File: src/rtl/op_scheduler_pkg.sv
// ---------------------------------------------------------------------------
// op_scheduler_pkg
// Purpose : Shared definitions for the FHE op scheduler slice. Holds the
//           controller opcode encodings and a helper that sizes one queued
//           command word.
// Contents: opcode_t, OPCODE_* constants, cmd_width()
// ---------------------------------------------------------------------------
package op_scheduler_pkg;

  typedef logic [1:0] opcode_t;

  // Opcode encodings shared with the FHE op controller.
  localparam opcode_t OPCODE_ENCRYPT = 2'd0;
  localparam opcode_t OPCODE_DECRYPT = 2'd1;
  localparam opcode_t OPCODE_ADD     = 2'd2;
  localparam opcode_t OPCODE_MULT    = 2'd3;

  // Width of one packed command: opcode, three base addresses, noise, tag.
  function automatic int cmd_width(input int addr_w, input int noise_w, input int tag_w);
    return 2 + 3 * addr_w + noise_w + tag_w;
  endfunction

endpackage

File: src/rtl/op_scheduler_if.sv
// ---------------------------------------------------------------------------
// op_scheduler_if
// Purpose : Bundles the three scheduler buses: host command push, controller
//           config/done, and host completion response, plus status.
// Modports:
//   slave  - the scheduler (consumes commands, drives controller + response)
//   master - the environment (host glue and controller)
// Signals : cmd_valid/ready/opcode/op1_addr/op2_addr/out_addr/noise/tag,
//           ctrl_config_en/opcode/op1_base_addr/op2_base_addr/out_base_addr/
//           noise/done, rsp_valid/ready/tag/timeout, busy, queue_count
// ---------------------------------------------------------------------------
interface op_scheduler_if
  import op_scheduler_pkg::*;
#(
  parameter int ADDR_WIDTH     = 10,
  parameter int BIG_N          = 30,
  parameter int TAG_WIDTH      = 4,
  parameter int FIFO_PTR_WIDTH = 2
) ();

  logic                    cmd_valid;
  logic                    cmd_ready;
  opcode_t                 cmd_opcode;
  logic [ADDR_WIDTH-1:0]   cmd_op1_addr;
  logic [ADDR_WIDTH-1:0]   cmd_op2_addr;
  logic [ADDR_WIDTH-1:0]   cmd_out_addr;
  logic [BIG_N-1:0]        cmd_noise;
  logic [TAG_WIDTH-1:0]    cmd_tag;

  logic                    ctrl_config_en;
  opcode_t                 ctrl_opcode;
  logic [ADDR_WIDTH-1:0]   ctrl_op1_base_addr;
  logic [ADDR_WIDTH-1:0]   ctrl_op2_base_addr;
  logic [ADDR_WIDTH-1:0]   ctrl_out_base_addr;
  logic [BIG_N-1:0]        ctrl_noise;
  logic                    ctrl_done;

  logic                    rsp_valid;
  logic                    rsp_ready;
  logic [TAG_WIDTH-1:0]    rsp_tag;
  logic                    rsp_timeout;

  logic                    busy;
  logic [FIFO_PTR_WIDTH:0] queue_count;

  modport slave (
    input  cmd_valid, cmd_opcode, cmd_op1_addr, cmd_op2_addr, cmd_out_addr, cmd_noise, cmd_tag,
    output cmd_ready,
    output ctrl_config_en, ctrl_opcode, ctrl_op1_base_addr, ctrl_op2_base_addr,
           ctrl_out_base_addr, ctrl_noise,
    input  ctrl_done,
    output rsp_valid, rsp_tag, rsp_timeout,
    input  rsp_ready,
    output busy, queue_count
  );

  modport master (
    output cmd_valid, cmd_opcode, cmd_op1_addr, cmd_op2_addr, cmd_out_addr, cmd_noise, cmd_tag,
    input  cmd_ready,
    input  ctrl_config_en, ctrl_opcode, ctrl_op1_base_addr, ctrl_op2_base_addr,
           ctrl_out_base_addr, ctrl_noise,
    output ctrl_done,
    input  rsp_valid, rsp_tag, rsp_timeout,
    output rsp_ready,
    input  busy, queue_count
  );

endinterface

File: src/rtl/op_scheduler_cmd_fifo.sv
// ---------------------------------------------------------------------------
// cmd_fifo
// Purpose : Synchronous command queue for the op scheduler. Head entry is
//           visible on rdata_o whenever the queue is non-empty.
// Ports   : clk, rst_n (async active-low)
//           push_i/wdata_i - write request (ignored when full)
//           pop_i          - remove head (ignored when empty)
//           rdata_o        - head entry
//           full_o/empty_o/count_o - occupancy status
// ---------------------------------------------------------------------------
module cmd_fifo #(
  parameter int WIDTH     = 66,
  parameter int DEPTH     = 4,
  parameter int PTR_WIDTH = 2
) (
  input  logic                 clk,
  input  logic                 rst_n,
  input  logic                 push_i,
  input  logic                 pop_i,
  input  logic [WIDTH-1:0]     wdata_i,
  output logic [WIDTH-1:0]     rdata_o,
  output logic                 full_o,
  output logic                 empty_o,
  output logic [PTR_WIDTH:0]   count_o
);

  logic [WIDTH-1:0]   mem_q [DEPTH];
  logic [PTR_WIDTH-1:0] wr_ptr_q;
  logic [PTR_WIDTH-1:0] rd_ptr_q;
  logic [PTR_WIDTH:0]   count_q;
  logic                 do_push;
  logic                 do_pop;

  // Full blocks a push even when a pop happens in the same cycle.
  assign full_o  = (count_q == (PTR_WIDTH+1)'(DEPTH));
  assign empty_o = (count_q == '0);
  assign count_o = count_q;
  assign rdata_o = mem_q[rd_ptr_q];
  assign do_push = push_i && !full_o;
  assign do_pop  = pop_i && !empty_o;

  // Pointers wrap naturally because DEPTH is a power of two.
  always_ff @(posedge clk or negedge rst_n) begin
    if (!rst_n) begin
      wr_ptr_q <= '0;
      rd_ptr_q <= '0;
      count_q  <= '0;
    end else begin
      if (do_push) wr_ptr_q <= wr_ptr_q + PTR_WIDTH'(1);
      if (do_pop)  rd_ptr_q <= rd_ptr_q + PTR_WIDTH'(1);
      case ({do_push, do_pop})
        2'b10:   count_q <= count_q + (PTR_WIDTH+1)'(1);
        2'b01:   count_q <= count_q - (PTR_WIDTH+1)'(1);
        default: count_q <= count_q;
      endcase
    end
  end

  // Storage needs no reset; occupancy tracking alone decides validity.
  always_ff @(posedge clk) begin
    if (do_push) mem_q[wr_ptr_q] <= wdata_i;
  end

endmodule

File: src/rtl/op_scheduler.sv
// ---------------------------------------------------------------------------
// op_scheduler
// Purpose : Command front-end for the FHE op controller. Queues host commands,
//           issues them one at a time through the controller config strobe,
//           waits for done (or a watchdog timeout) and returns the tag.
// Ports   : clk, rst_n (async active-low)
//           bus (op_scheduler_if.slave) - command, controller and response
//           buses plus busy/queue_count status
// ---------------------------------------------------------------------------
module op_scheduler
  import op_scheduler_pkg::*;
#(
  parameter int ADDR_WIDTH     = 10,
  parameter int BIG_N          = 30,
  parameter int TAG_WIDTH      = 4,
  parameter int FIFO_DEPTH     = 4,
  parameter int FIFO_PTR_WIDTH = 2,
  parameter int TIMEOUT_CYCLES = 256
) (
  input  logic          clk,
  input  logic          rst_n,
  op_scheduler_if.slave bus
);

  localparam int CMD_WIDTH = cmd_width(ADDR_WIDTH, BIG_N, TAG_WIDTH);
  localparam int CNT_WIDTH = $clog2(TIMEOUT_CYCLES);
  localparam logic [CNT_WIDTH-1:0] CNT_LAST = CNT_WIDTH'(TIMEOUT_CYCLES - 1);

  localparam logic [2:0] ST_IDLE   = 3'd0;
  localparam logic [2:0] ST_CONFIG = 3'd1;
  localparam logic [2:0] ST_ARM    = 3'd2;
  localparam logic [2:0] ST_RUN    = 3'd3;
  localparam logic [2:0] ST_RESP   = 3'd4;

  logic [CMD_WIDTH-1:0]      fifo_rdata;
  logic                      fifo_full;
  logic                      fifo_empty;
  logic [FIFO_PTR_WIDTH:0]   fifo_count;
  logic                      pop;

  opcode_t                   head_opcode;
  logic [ADDR_WIDTH-1:0]     head_op1;
  logic [ADDR_WIDTH-1:0]     head_op2;
  logic [ADDR_WIDTH-1:0]     head_out;
  logic [BIG_N-1:0]          head_noise;
  logic [TAG_WIDTH-1:0]      head_tag;

  logic [2:0]                state_q,       state_d;
  logic [CNT_WIDTH-1:0]      cnt_q,         cnt_d;
  logic                      cfg_en_q,      cfg_en_d;
  opcode_t                   opcode_q,      opcode_d;
  logic [ADDR_WIDTH-1:0]     op1_q,         op1_d;
  logic [ADDR_WIDTH-1:0]     op2_q,         op2_d;
  logic [ADDR_WIDTH-1:0]     out_q,         out_d;
  logic [BIG_N-1:0]          noise_q,       noise_d;
  logic [TAG_WIDTH-1:0]      tag_q,         tag_d;
  logic                      rsp_valid_q,   rsp_valid_d;
  logic [TAG_WIDTH-1:0]      rsp_tag_q,     rsp_tag_d;
  logic                      rsp_timeout_q, rsp_timeout_d;

  cmd_fifo #(
    .WIDTH     (CMD_WIDTH),
    .DEPTH     (FIFO_DEPTH),
    .PTR_WIDTH (FIFO_PTR_WIDTH)
  ) u_cmd_fifo (
    .clk     (clk),
    .rst_n   (rst_n),
    .push_i  (bus.cmd_valid),
    .pop_i   (pop),
    .wdata_i ({bus.cmd_opcode, bus.cmd_op1_addr, bus.cmd_op2_addr, bus.cmd_out_addr,
               bus.cmd_noise, bus.cmd_tag}),
    .rdata_o (fifo_rdata),
    .full_o  (fifo_full),
    .empty_o (fifo_empty),
    .count_o (fifo_count)
  );

  assign {head_opcode, head_op1, head_op2, head_out, head_noise, head_tag} = fifo_rdata;

  assign bus.cmd_ready          = !fifo_full;
  assign bus.queue_count        = fifo_count;
  assign bus.busy               = (state_q != ST_IDLE) || !fifo_empty;
  assign bus.ctrl_config_en     = cfg_en_q;
  assign bus.ctrl_opcode        = opcode_q;
  assign bus.ctrl_op1_base_addr = op1_q;
  assign bus.ctrl_op2_base_addr = op2_q;
  assign bus.ctrl_out_base_addr = out_q;
  assign bus.ctrl_noise         = noise_q;
  assign bus.rsp_valid          = rsp_valid_q;
  assign bus.rsp_tag            = rsp_tag_q;
  assign bus.rsp_timeout        = rsp_timeout_q;

  // Next-state logic. The ARM state exists so that a done left over from the
  // previous op is never mistaken for completion: the controller only clears
  // done once it has sampled the config strobe.
  always_comb begin
    state_d       = state_q;
    cnt_d         = cnt_q;
    cfg_en_d      = 1'b0;
    opcode_d      = opcode_q;
    op1_d         = op1_q;
    op2_d         = op2_q;
    out_d         = out_q;
    noise_d       = noise_q;
    tag_d         = tag_q;
    rsp_valid_d   = rsp_valid_q;
    rsp_tag_d     = rsp_tag_q;
    rsp_timeout_d = rsp_timeout_q;
    pop           = 1'b0;

    case (state_q)
      ST_IDLE: begin
        if (!fifo_empty) begin
          pop      = 1'b1;
          opcode_d = head_opcode;
          op1_d    = head_op1;
          op2_d    = head_op2;
          out_d    = head_out;
          noise_d  = head_noise;
          tag_d    = head_tag;
          state_d  = ST_CONFIG;
        end
      end
      ST_CONFIG: begin
        cfg_en_d = 1'b1;
        state_d  = ST_ARM;
      end
      ST_ARM: begin
        cnt_d   = '0;
        state_d = ST_RUN;
      end
      ST_RUN: begin
        // A real done beats a watchdog expiry in the same cycle.
        if (bus.ctrl_done) begin
          rsp_valid_d   = 1'b1;
          rsp_tag_d     = tag_q;
          rsp_timeout_d = 1'b0;
          state_d       = ST_RESP;
        end else if (cnt_q == CNT_LAST) begin
          rsp_valid_d   = 1'b1;
          rsp_tag_d     = tag_q;
          rsp_timeout_d = 1'b1;
          state_d       = ST_RESP;
        end else begin
          cnt_d = cnt_q + CNT_WIDTH'(1);
        end
      end
      ST_RESP: begin
        if (bus.rsp_ready) begin
          rsp_valid_d = 1'b0;
          state_d     = ST_IDLE;
        end
      end
      default: begin
        state_d = ST_IDLE;
      end
    endcase
  end

  // All scheduler outputs are registered; reset drops any in-flight op.
  always_ff @(posedge clk or negedge rst_n) begin
    if (!rst_n) begin
      state_q       <= ST_IDLE;
      cnt_q         <= '0;
      cfg_en_q      <= 1'b0;
      opcode_q      <= OPCODE_ENCRYPT;
      op1_q         <= '0;
      op2_q         <= '0;
      out_q         <= '0;
      noise_q       <= '0;
      tag_q         <= '0;
      rsp_valid_q   <= 1'b0;
      rsp_tag_q     <= '0;
      rsp_timeout_q <= 1'b0;
    end else begin
      state_q       <= state_d;
      cnt_q         <= cnt_d;
      cfg_en_q      <= cfg_en_d;
      opcode_q      <= opcode_d;
      op1_q         <= op1_d;
      op2_q         <= op2_d;
      out_q         <= out_d;
      noise_q       <= noise_d;
      tag_q         <= tag_d;
      rsp_valid_q   <= rsp_valid_d;
      rsp_tag_q     <= rsp_tag_d;
      rsp_timeout_q <= rsp_timeout_d;
    end
  end

endmodule

File: src/flat_wrapper.sv
// flat-port wrapper written by rule: the top's interface ports become plain ports
module op_scheduler_flat import op_scheduler_pkg::*;
#(
  parameter int ADDR_WIDTH     = 10,
  parameter int BIG_N          = 30,
  parameter int TAG_WIDTH      = 4,
  parameter int FIFO_DEPTH     = 4,
  parameter int FIFO_PTR_WIDTH = 2,
  parameter int TIMEOUT_CYCLES = 256
)
  (clk, rst_n, bus_cmd_valid, bus_cmd_opcode, bus_cmd_op1_addr, bus_cmd_op2_addr, bus_cmd_out_addr, bus_cmd_noise, bus_cmd_tag, bus_cmd_ready, bus_ctrl_config_en, bus_ctrl_opcode, bus_ctrl_op1_base_addr, bus_ctrl_op2_base_addr, bus_ctrl_out_base_addr, bus_ctrl_noise, bus_ctrl_done, bus_rsp_valid, bus_rsp_tag, bus_rsp_timeout, bus_rsp_ready, bus_busy, bus_queue_count);
  op_scheduler_if #(.ADDR_WIDTH(ADDR_WIDTH), .BIG_N(BIG_N), .TAG_WIDTH(TAG_WIDTH), .FIFO_PTR_WIDTH(FIFO_PTR_WIDTH)) bus_i ();
  input  logic clk;
  input  logic rst_n;
  input wire logic [$bits(bus_i.cmd_valid)-1:0] bus_cmd_valid;
  input wire logic [$bits(bus_i.cmd_opcode)-1:0] bus_cmd_opcode;
  input wire logic [$bits(bus_i.cmd_op1_addr)-1:0] bus_cmd_op1_addr;
  input wire logic [$bits(bus_i.cmd_op2_addr)-1:0] bus_cmd_op2_addr;
  input wire logic [$bits(bus_i.cmd_out_addr)-1:0] bus_cmd_out_addr;
  input wire logic [$bits(bus_i.cmd_noise)-1:0] bus_cmd_noise;
  input wire logic [$bits(bus_i.cmd_tag)-1:0] bus_cmd_tag;
  output wire logic [$bits(bus_i.cmd_ready)-1:0] bus_cmd_ready;
  output wire logic [$bits(bus_i.ctrl_config_en)-1:0] bus_ctrl_config_en;
  output wire logic [$bits(bus_i.ctrl_opcode)-1:0] bus_ctrl_opcode;
  output wire logic [$bits(bus_i.ctrl_op1_base_addr)-1:0] bus_ctrl_op1_base_addr;
  output wire logic [$bits(bus_i.ctrl_op2_base_addr)-1:0] bus_ctrl_op2_base_addr;
  output wire logic [$bits(bus_i.ctrl_out_base_addr)-1:0] bus_ctrl_out_base_addr;
  output wire logic [$bits(bus_i.ctrl_noise)-1:0] bus_ctrl_noise;
  input wire logic [$bits(bus_i.ctrl_done)-1:0] bus_ctrl_done;
  output wire logic [$bits(bus_i.rsp_valid)-1:0] bus_rsp_valid;
  output wire logic [$bits(bus_i.rsp_tag)-1:0] bus_rsp_tag;
  output wire logic [$bits(bus_i.rsp_timeout)-1:0] bus_rsp_timeout;
  input wire logic [$bits(bus_i.rsp_ready)-1:0] bus_rsp_ready;
  output wire logic [$bits(bus_i.busy)-1:0] bus_busy;
  output wire logic [$bits(bus_i.queue_count)-1:0] bus_queue_count;
  assign bus_i.cmd_valid = bus_cmd_valid;
  assign bus_i.cmd_opcode = bus_cmd_opcode;
  assign bus_i.cmd_op1_addr = bus_cmd_op1_addr;
  assign bus_i.cmd_op2_addr = bus_cmd_op2_addr;
  assign bus_i.cmd_out_addr = bus_cmd_out_addr;
  assign bus_i.cmd_noise = bus_cmd_noise;
  assign bus_i.cmd_tag = bus_cmd_tag;
  assign bus_cmd_ready = bus_i.cmd_ready;
  assign bus_ctrl_config_en = bus_i.ctrl_config_en;
  assign bus_ctrl_opcode = bus_i.ctrl_opcode;
  assign bus_ctrl_op1_base_addr = bus_i.ctrl_op1_base_addr;
  assign bus_ctrl_op2_base_addr = bus_i.ctrl_op2_base_addr;
  assign bus_ctrl_out_base_addr = bus_i.ctrl_out_base_addr;
  assign bus_ctrl_noise = bus_i.ctrl_noise;
  assign bus_i.ctrl_done = bus_ctrl_done;
  assign bus_rsp_valid = bus_i.rsp_valid;
  assign bus_rsp_tag = bus_i.rsp_tag;
  assign bus_rsp_timeout = bus_i.rsp_timeout;
  assign bus_i.rsp_ready = bus_rsp_ready;
  assign bus_busy = bus_i.busy;
  assign bus_queue_count = bus_i.queue_count;
  op_scheduler #(.ADDR_WIDTH(ADDR_WIDTH), .BIG_N(BIG_N), .TAG_WIDTH(TAG_WIDTH), .FIFO_DEPTH(FIFO_DEPTH), .FIFO_PTR_WIDTH(FIFO_PTR_WIDTH), .TIMEOUT_CYCLES(TIMEOUT_CYCLES)) u_core (.clk(clk), .rst_n(rst_n), .bus(bus_i));
endmodule
File: config.mk
export PLATFORM = asap7
export DESIGN_NAME = op_scheduler_flat
export DESIGN_NICKNAME = d
export VERILOG_FILES = /design/src/rtl/op_scheduler_pkg.sv /design/src/rtl/op_scheduler_if.sv /design/src/rtl/op_scheduler_cmd_fifo.sv /design/src/rtl/op_scheduler.sv /design/src/flat_wrapper.sv
export SDC_FILE = /design/constraint.sdc
export NUM_CORES = 1
export LEC_CHECK = 0
export BUFFER_PORTS_ARGS = -buffer_cell BUFx2_ASAP7_75t_R
export CAP_MARGIN = 5
export CORE_ASPECT_RATIO = 1.25
export CORE_MARGIN = 3
export CORE_UTILIZATION = 60
export CORNER = TC
export CTS_CLUSTER_SIZE = 10
export DETAILED_ROUTE_END_ITERATION = 12
export HOLD_SLACK_MARGIN = 5.0
export MAX_ROUTING_LAYER = M5
export PLACE_DENSITY_LB_ADDON = 0.15
export SYNTH_ARGS = -nofsm -noshare
export SYNTH_HDL_FRONTEND = slang
export SYNTH_SLANG_ARGS = --single-unit
File: constraint.sdc
# times in ps, capacitances in fF
create_clock -name clk -period 300 [get_ports clk]
set_input_delay 60 -clock clk [delete_from_list [all_inputs] [get_ports clk]]
set_output_delay 60 -clock clk [all_outputs]
set_load 2 [all_outputs]
# == Word level (Yosys, flattened, before mapping) ==
# Memories as Yosys holds them, arrays and structs flattened. A register that Yosys moved wholly into a read port is not among the register bits.
# Cells that the tools add are included.
# Widths: inputs -> output; s select.
# word_totals
ram_bits,264
inputBits,71
out_inout_bits,74
register_bits,25
word_cells,68
n_memories,1
# mem_list
name,depth,word_bits,read_ports,rd_clocked_by_memory_dff,wr,line,rtl
u_core.u_cmd_fifo.mem_q,4,66,1,1,1,op_scheduler_cmd_fifo.sv:27,logic [WIDTH-1:0] mem_q [DEPTH];
# classes
bitwise,1
reduce_logical,18
n_addsub,5
eq_ne,13
muxes,21
# op_table
cell,n
$mux 8,2
$pmux 8 s2,1
$pmux 3 s5,1
$mux 3,4
$mux 1,9
$reduce_and 3->1,3
$add 8x1->8 const B,1
$eq 8x8->1 const B,1
$mux 4,2
$ne 2x2->1 const B,4
$reduce_bool 2->1,4
$eq 3x2->1 const B,2
$eq 3x3->1 const B,2
$logic_not 3->1,2
$pmux 3 s2,1
$add 2x1->2 const B,2
$reduce_and 2->1,2
$add 3x1->3 const B,1
$eq 3x1->1 const B,1
$logic_not 1->1,3
$ne 3x2->1 const B,1
$reduce_bool 3->1,1
$sub 3x1->3 const B,1
$eq 2x1->1 const B,1
5 further kinds,6

# == Depth between registers and ports, before layout ==
# depth
ltp_word,6
ltp_mapped,7
mapped_depth_nobuf,4

# == Cells and area by module ==
# From an unflattened synthesis, not the netlist that was laid out.
# hier_totals
hier_cells,1791
hier_area_um2,235.846
# modules_own_cells
mod,area_each_um2,n_inst,seq_area_each_um2,cells_each
cmd_fifo,180.136,1,79.636,1414
op_scheduler,55.710,1,31.843,377

# == Worst setup path after synthesis ==
# Ideal clock, no wire load.
# synth_path
kind,register -> register
startpoint,register u_core.u_cmd_fifo.count_q[1] (netlist: u_core.u_cmd_fifo.count_o[1])
endpoint,memory u_core.u_cmd_fifo.mem_q[1][10]
required_ps,282.3
setup_ps,17.7
stages_incl_launch_ff,8
arrival_time_ps,234.3
n_path_buf,3
setup_slack_ps,48.0
synth_period_minus_slack_ps,252.0
path_cell_list,DFFASRHQNx1 -> NAND2x2 -> OA211x2 -> BUFx6f -> BUFx12f -> BUFx6f -> AND3x1 -> AO21x2
# synth_between
elab_chain_len,5
# synth_rtl
item,line,rtl
"start, declared",op_scheduler_cmd_fifo.sv:30,logic [PTR_WIDTH:0] count_q;
"start signal, assigned",op_scheduler_cmd_fifo.sv:52,2'b10: count_q <= count_q + (PTR_WIDTH+1)'(1);
"start signal, assigned",op_scheduler_cmd_fifo.sv:53,2'b01: count_q <= count_q - (PTR_WIDTH+1)'(1);
"start signal, assigned",op_scheduler_cmd_fifo.sv:54,default: count_q <= count_q;
$eq 3x3->1,op_scheduler_cmd_fifo.sv:35,assign full_o = (count_q == (PTR_WIDTH+1)'(DEPTH));
$logic_not 1->1,op_scheduler_cmd_fifo.sv:39,assign do_push = push_i && !full_o;
$logic_and 1x1->1,op_scheduler_cmd_fifo.sv:39,
$mux 1,op_scheduler_cmd_fifo.sv:61,if (do_push) mem_q[wr_ptr_q] <= wdata_i;
$mux 1 (implied by the code),op_scheduler_cmd_fifo.sv:61,
"end, declared",op_scheduler_cmd_fifo.sv:27,
# No other way between the ends.

==> out/metrics.cfg <==
[status]
outcome = finished with violations
failed_checks = negative setup slack

[cells_and_area]
nFillCells = 2105
drive_above_1_share_pct = 32.39
diodes = 0
area_delta_synth_final_pct = 11.47
nets = 2135
post-route-util_pct = 67.76
regArea_um2 = 111.5
multi_input_area_um2 = 99.14

[synthesis]
synth_top_cell_by_area = DFFHQNx1
synth_area_per_cell_um2 = 0.1290
netlist_top_cells_area = DFFHQNx1 32%, DFFASRHQNx1 14%, AND3x1 12%, AO21x2 8.9%, INVx1 6.4%
synth_seq_area_share_pct = 46.34
synth_flop_cell = DFFHQNx1
yosys_warnings = 1
synth.cell_area_um2 = 240.6
yosysMostFrequentCell = INVx1
yosysUniqueCellTypes = 37
netlist_top_cells_count = 353 x INVx1, 321 x AND3x1, 264 x DFFHQNx1, 210 x AO21x2, 136 x NAND2x1
netlist.area_leader.share_pct = 32.00
ys_async_sr_fraction_pct = 25.63
syn_inst = 1865
ys_ff_latch = 355

[die]
core_area_um2 = 395.7
io_pins = 145
fp.dieW_um = 23.91
fp.dieH_um = 28.39
start_util_pct = 60.79
rows = 82
die_area_um2 = 678.7

[cts]
cts_buffers = 41
cts_tree = built
cts_root_buffer = BUFx8
clock_sinks = 355
h-tree-depth = 2
cts.path.max_buffers = 3
clk_pin_slew_worst_paths_ps = 11
clock_latency_ps = 91

[critical_path]
path_class = reg2reg
r2r_start = u_core.u_cmd_fifo.rd_ptr_q[1]
startpoint = u_core.u_cmd_fifo.rd_ptr_q[1]
cp-start-kind = flip-flop
endpoint_kind = flip-flop
cp_data_required_time_ps = 381
worstPathArrival_ps = 423
cp_max_fo = 108

[routing]
post-route-drc-count = 0
vias = 16870
routedWlPerCell_um = 2.363
vias_per_cell = 7.494
routed_wl_um = 5320
drt_iter0_markers = 373
drt_pass1_iterations = 5
ant_nets = 0

[power]
leakage_uw = 0.2181
power-per-cell-area_nw_per_um2 = 29840
ir_drop_mv = 10.27

[sta]
setup_viol = 15
fmaxAchievable_ghz = 2.926
skew_ps = 9.419
tightest_slew_ps = 193.4
finalSetupTns_ps = -432.4
post-route-period-util_pct = 113.9
slew-limit-headroom_pct = 39.57
hold_viol = 0
worst_slack_ps = -41.77
rsz0062_at_grt = yes
period_needed_ps = 341.8
final_max_slew_viol_count = 0

[worst_hold_path]
hp-class = in2reg
min_from = bus_cmd_noise[1]

[global_route]
grt_overflow_total = 0
grt_pass1_wl_um = 8158
grt_pass1_vias = 15250
grt_use_total_pct = 11.98
grt_max_degree = 109

[placed_design]
dpl.hpwl_um = 3248
post-place-ws_ps = 7.288
io_buffers = 144
gp_congestion = 0.5973

[flow_run]
maxCapViolCount = 0

==> layout make-up <==
cell class | instances | area share, %
clock buffers | 66 | 5.448
inverters | 354 | 5.796
multi-input cells | 1009 | 36.97
flip-flops and latches | 355 | 41.57
well taps | 164 | 1.783
tie cells | 91 | 1.484
repair buffers | 212 | 6.943
==> per-stage QoR <==
stage | total power, uW | instance area, um^2 | hold slack, ps | std cells
after CTS | 8001 | 267.5 | 5.171 | 2243
after detailed placement | 6442 | 251.6 | 59.09 | 2161
after floorplan | 6016 | 244.5 | 38.84 | 1955
after global placement | 6403 | 251.6 | 58.32 | 2161
after global routing | 8264 | 268.2 | 5.240 | 2251
final | 8001 | 268.2 | 8.176 | 2251
==> registers in the layout, summed over array words and instances (netlist names), 2 cells and up <==
name / flops
u_core.bus.ctrl_out_base_addr: 10
u_core.bus.ctrl_op1_base_addr: 10
u_core.bus.ctrl_opcode: 2
u_core.u_cmd_fifo.count_o: 3
u_core.bus.ctrl_noise: 30
u_core.cnt_q: 8
u_core.state_q: 3
u_core.bus.ctrl_op2_base_addr: 10
u_core.u_cmd_fifo.rd_ptr_q: 2
u_core.u_cmd_fifo.mem_q: 264
u_core.bus.rsp_tag: 4
u_core.tag_q: 4
u_core.u_cmd_fifo.wr_ptr_q: 2
==> cells by family after synthesis <==
group	share of synthesized area, %
and+or+nand+nor	18.97
buffers and inverters	12.43
AOI/OAI and AO/OA	21.77
DFF	46.34
xor gates and xnor gates	0.4727
other	0.01818
==> layout by cell type (no fill, tap or decap), types with 2 or more instances in the layout <==
master	n
BUFx2	179
OR5x1	2
OR4x1	2
BUFx24	3
NAND2x1	136
AND3x1	321
XNOR2x2	6
AO221x1	51
OR3x1	26
DFFHQNx1	264
AO21x2	210
BUFx3	30
OR2x2	4
OAI21x1	4
INVx1	352
BUFx10	3
OA21x2	112
BUFx8	5
AO32x1	2
BUFx16f	36
BUFx6f	22
NAND2x2	5
AOI21x1	5
AND2x2	5
OA211x2	48
DFFASRHQNx1	91
AO21x1	55
TIEHIx1	91
NOR2x1	6
==> worst max-delay path, stage by stage (launching register included) <==
cell and delay, ps:
DFFASRHQNx1 73, BUFx3 31, BUFx24 33, OA211x2 87
OR3x1 31, OA21x2 18
==> path summary, 6_finish.rpt <==
path                       slack, ps                                to  cells past startpoint
min                                8     u_core.u_cmd_fifo.mem_q[3][5]                      3
max                              -42          u_core.bus.ctrl_noise[8]                      5
min reg2reg                       59             u_core.bus.rsp_tag[2]                      1
min in group asynchronous         18  u_core.bus.ctrl_op2_base_addr[0]                      3
max in group asynchronous        186                   u_core.tag_q[3]                      4
max reg2reg                      -42          u_core.bus.ctrl_noise[8]                      5
==> repair_timing <==
item,in CTS,in global routing
hold buffers,8,5
setup endpoints to repair,2,19
gates resized for setup,0,2
pin swaps,2,5
hold endpoints to repair,35,6
setup buffers,8,3
==> where the power goes <==
group	internal, uW	switching, uW
clock	982	564
sequential	2570	313
combinational	1770	1800
total	5330	2680
==> routing by layer <==
layer / track usage, % / vias to the layer above / wire length [um]
M1: - / 6428 / -
M2: 21.28 / 9201 / 1966
M3: 18.40 / 1111 / 2513
M4: 2.956 / 130 / 663
M5: 2.081 / 0 / 176
M6: - / 0 / 0
M7: - / - / 0
(Power assumes the default switching activity.)
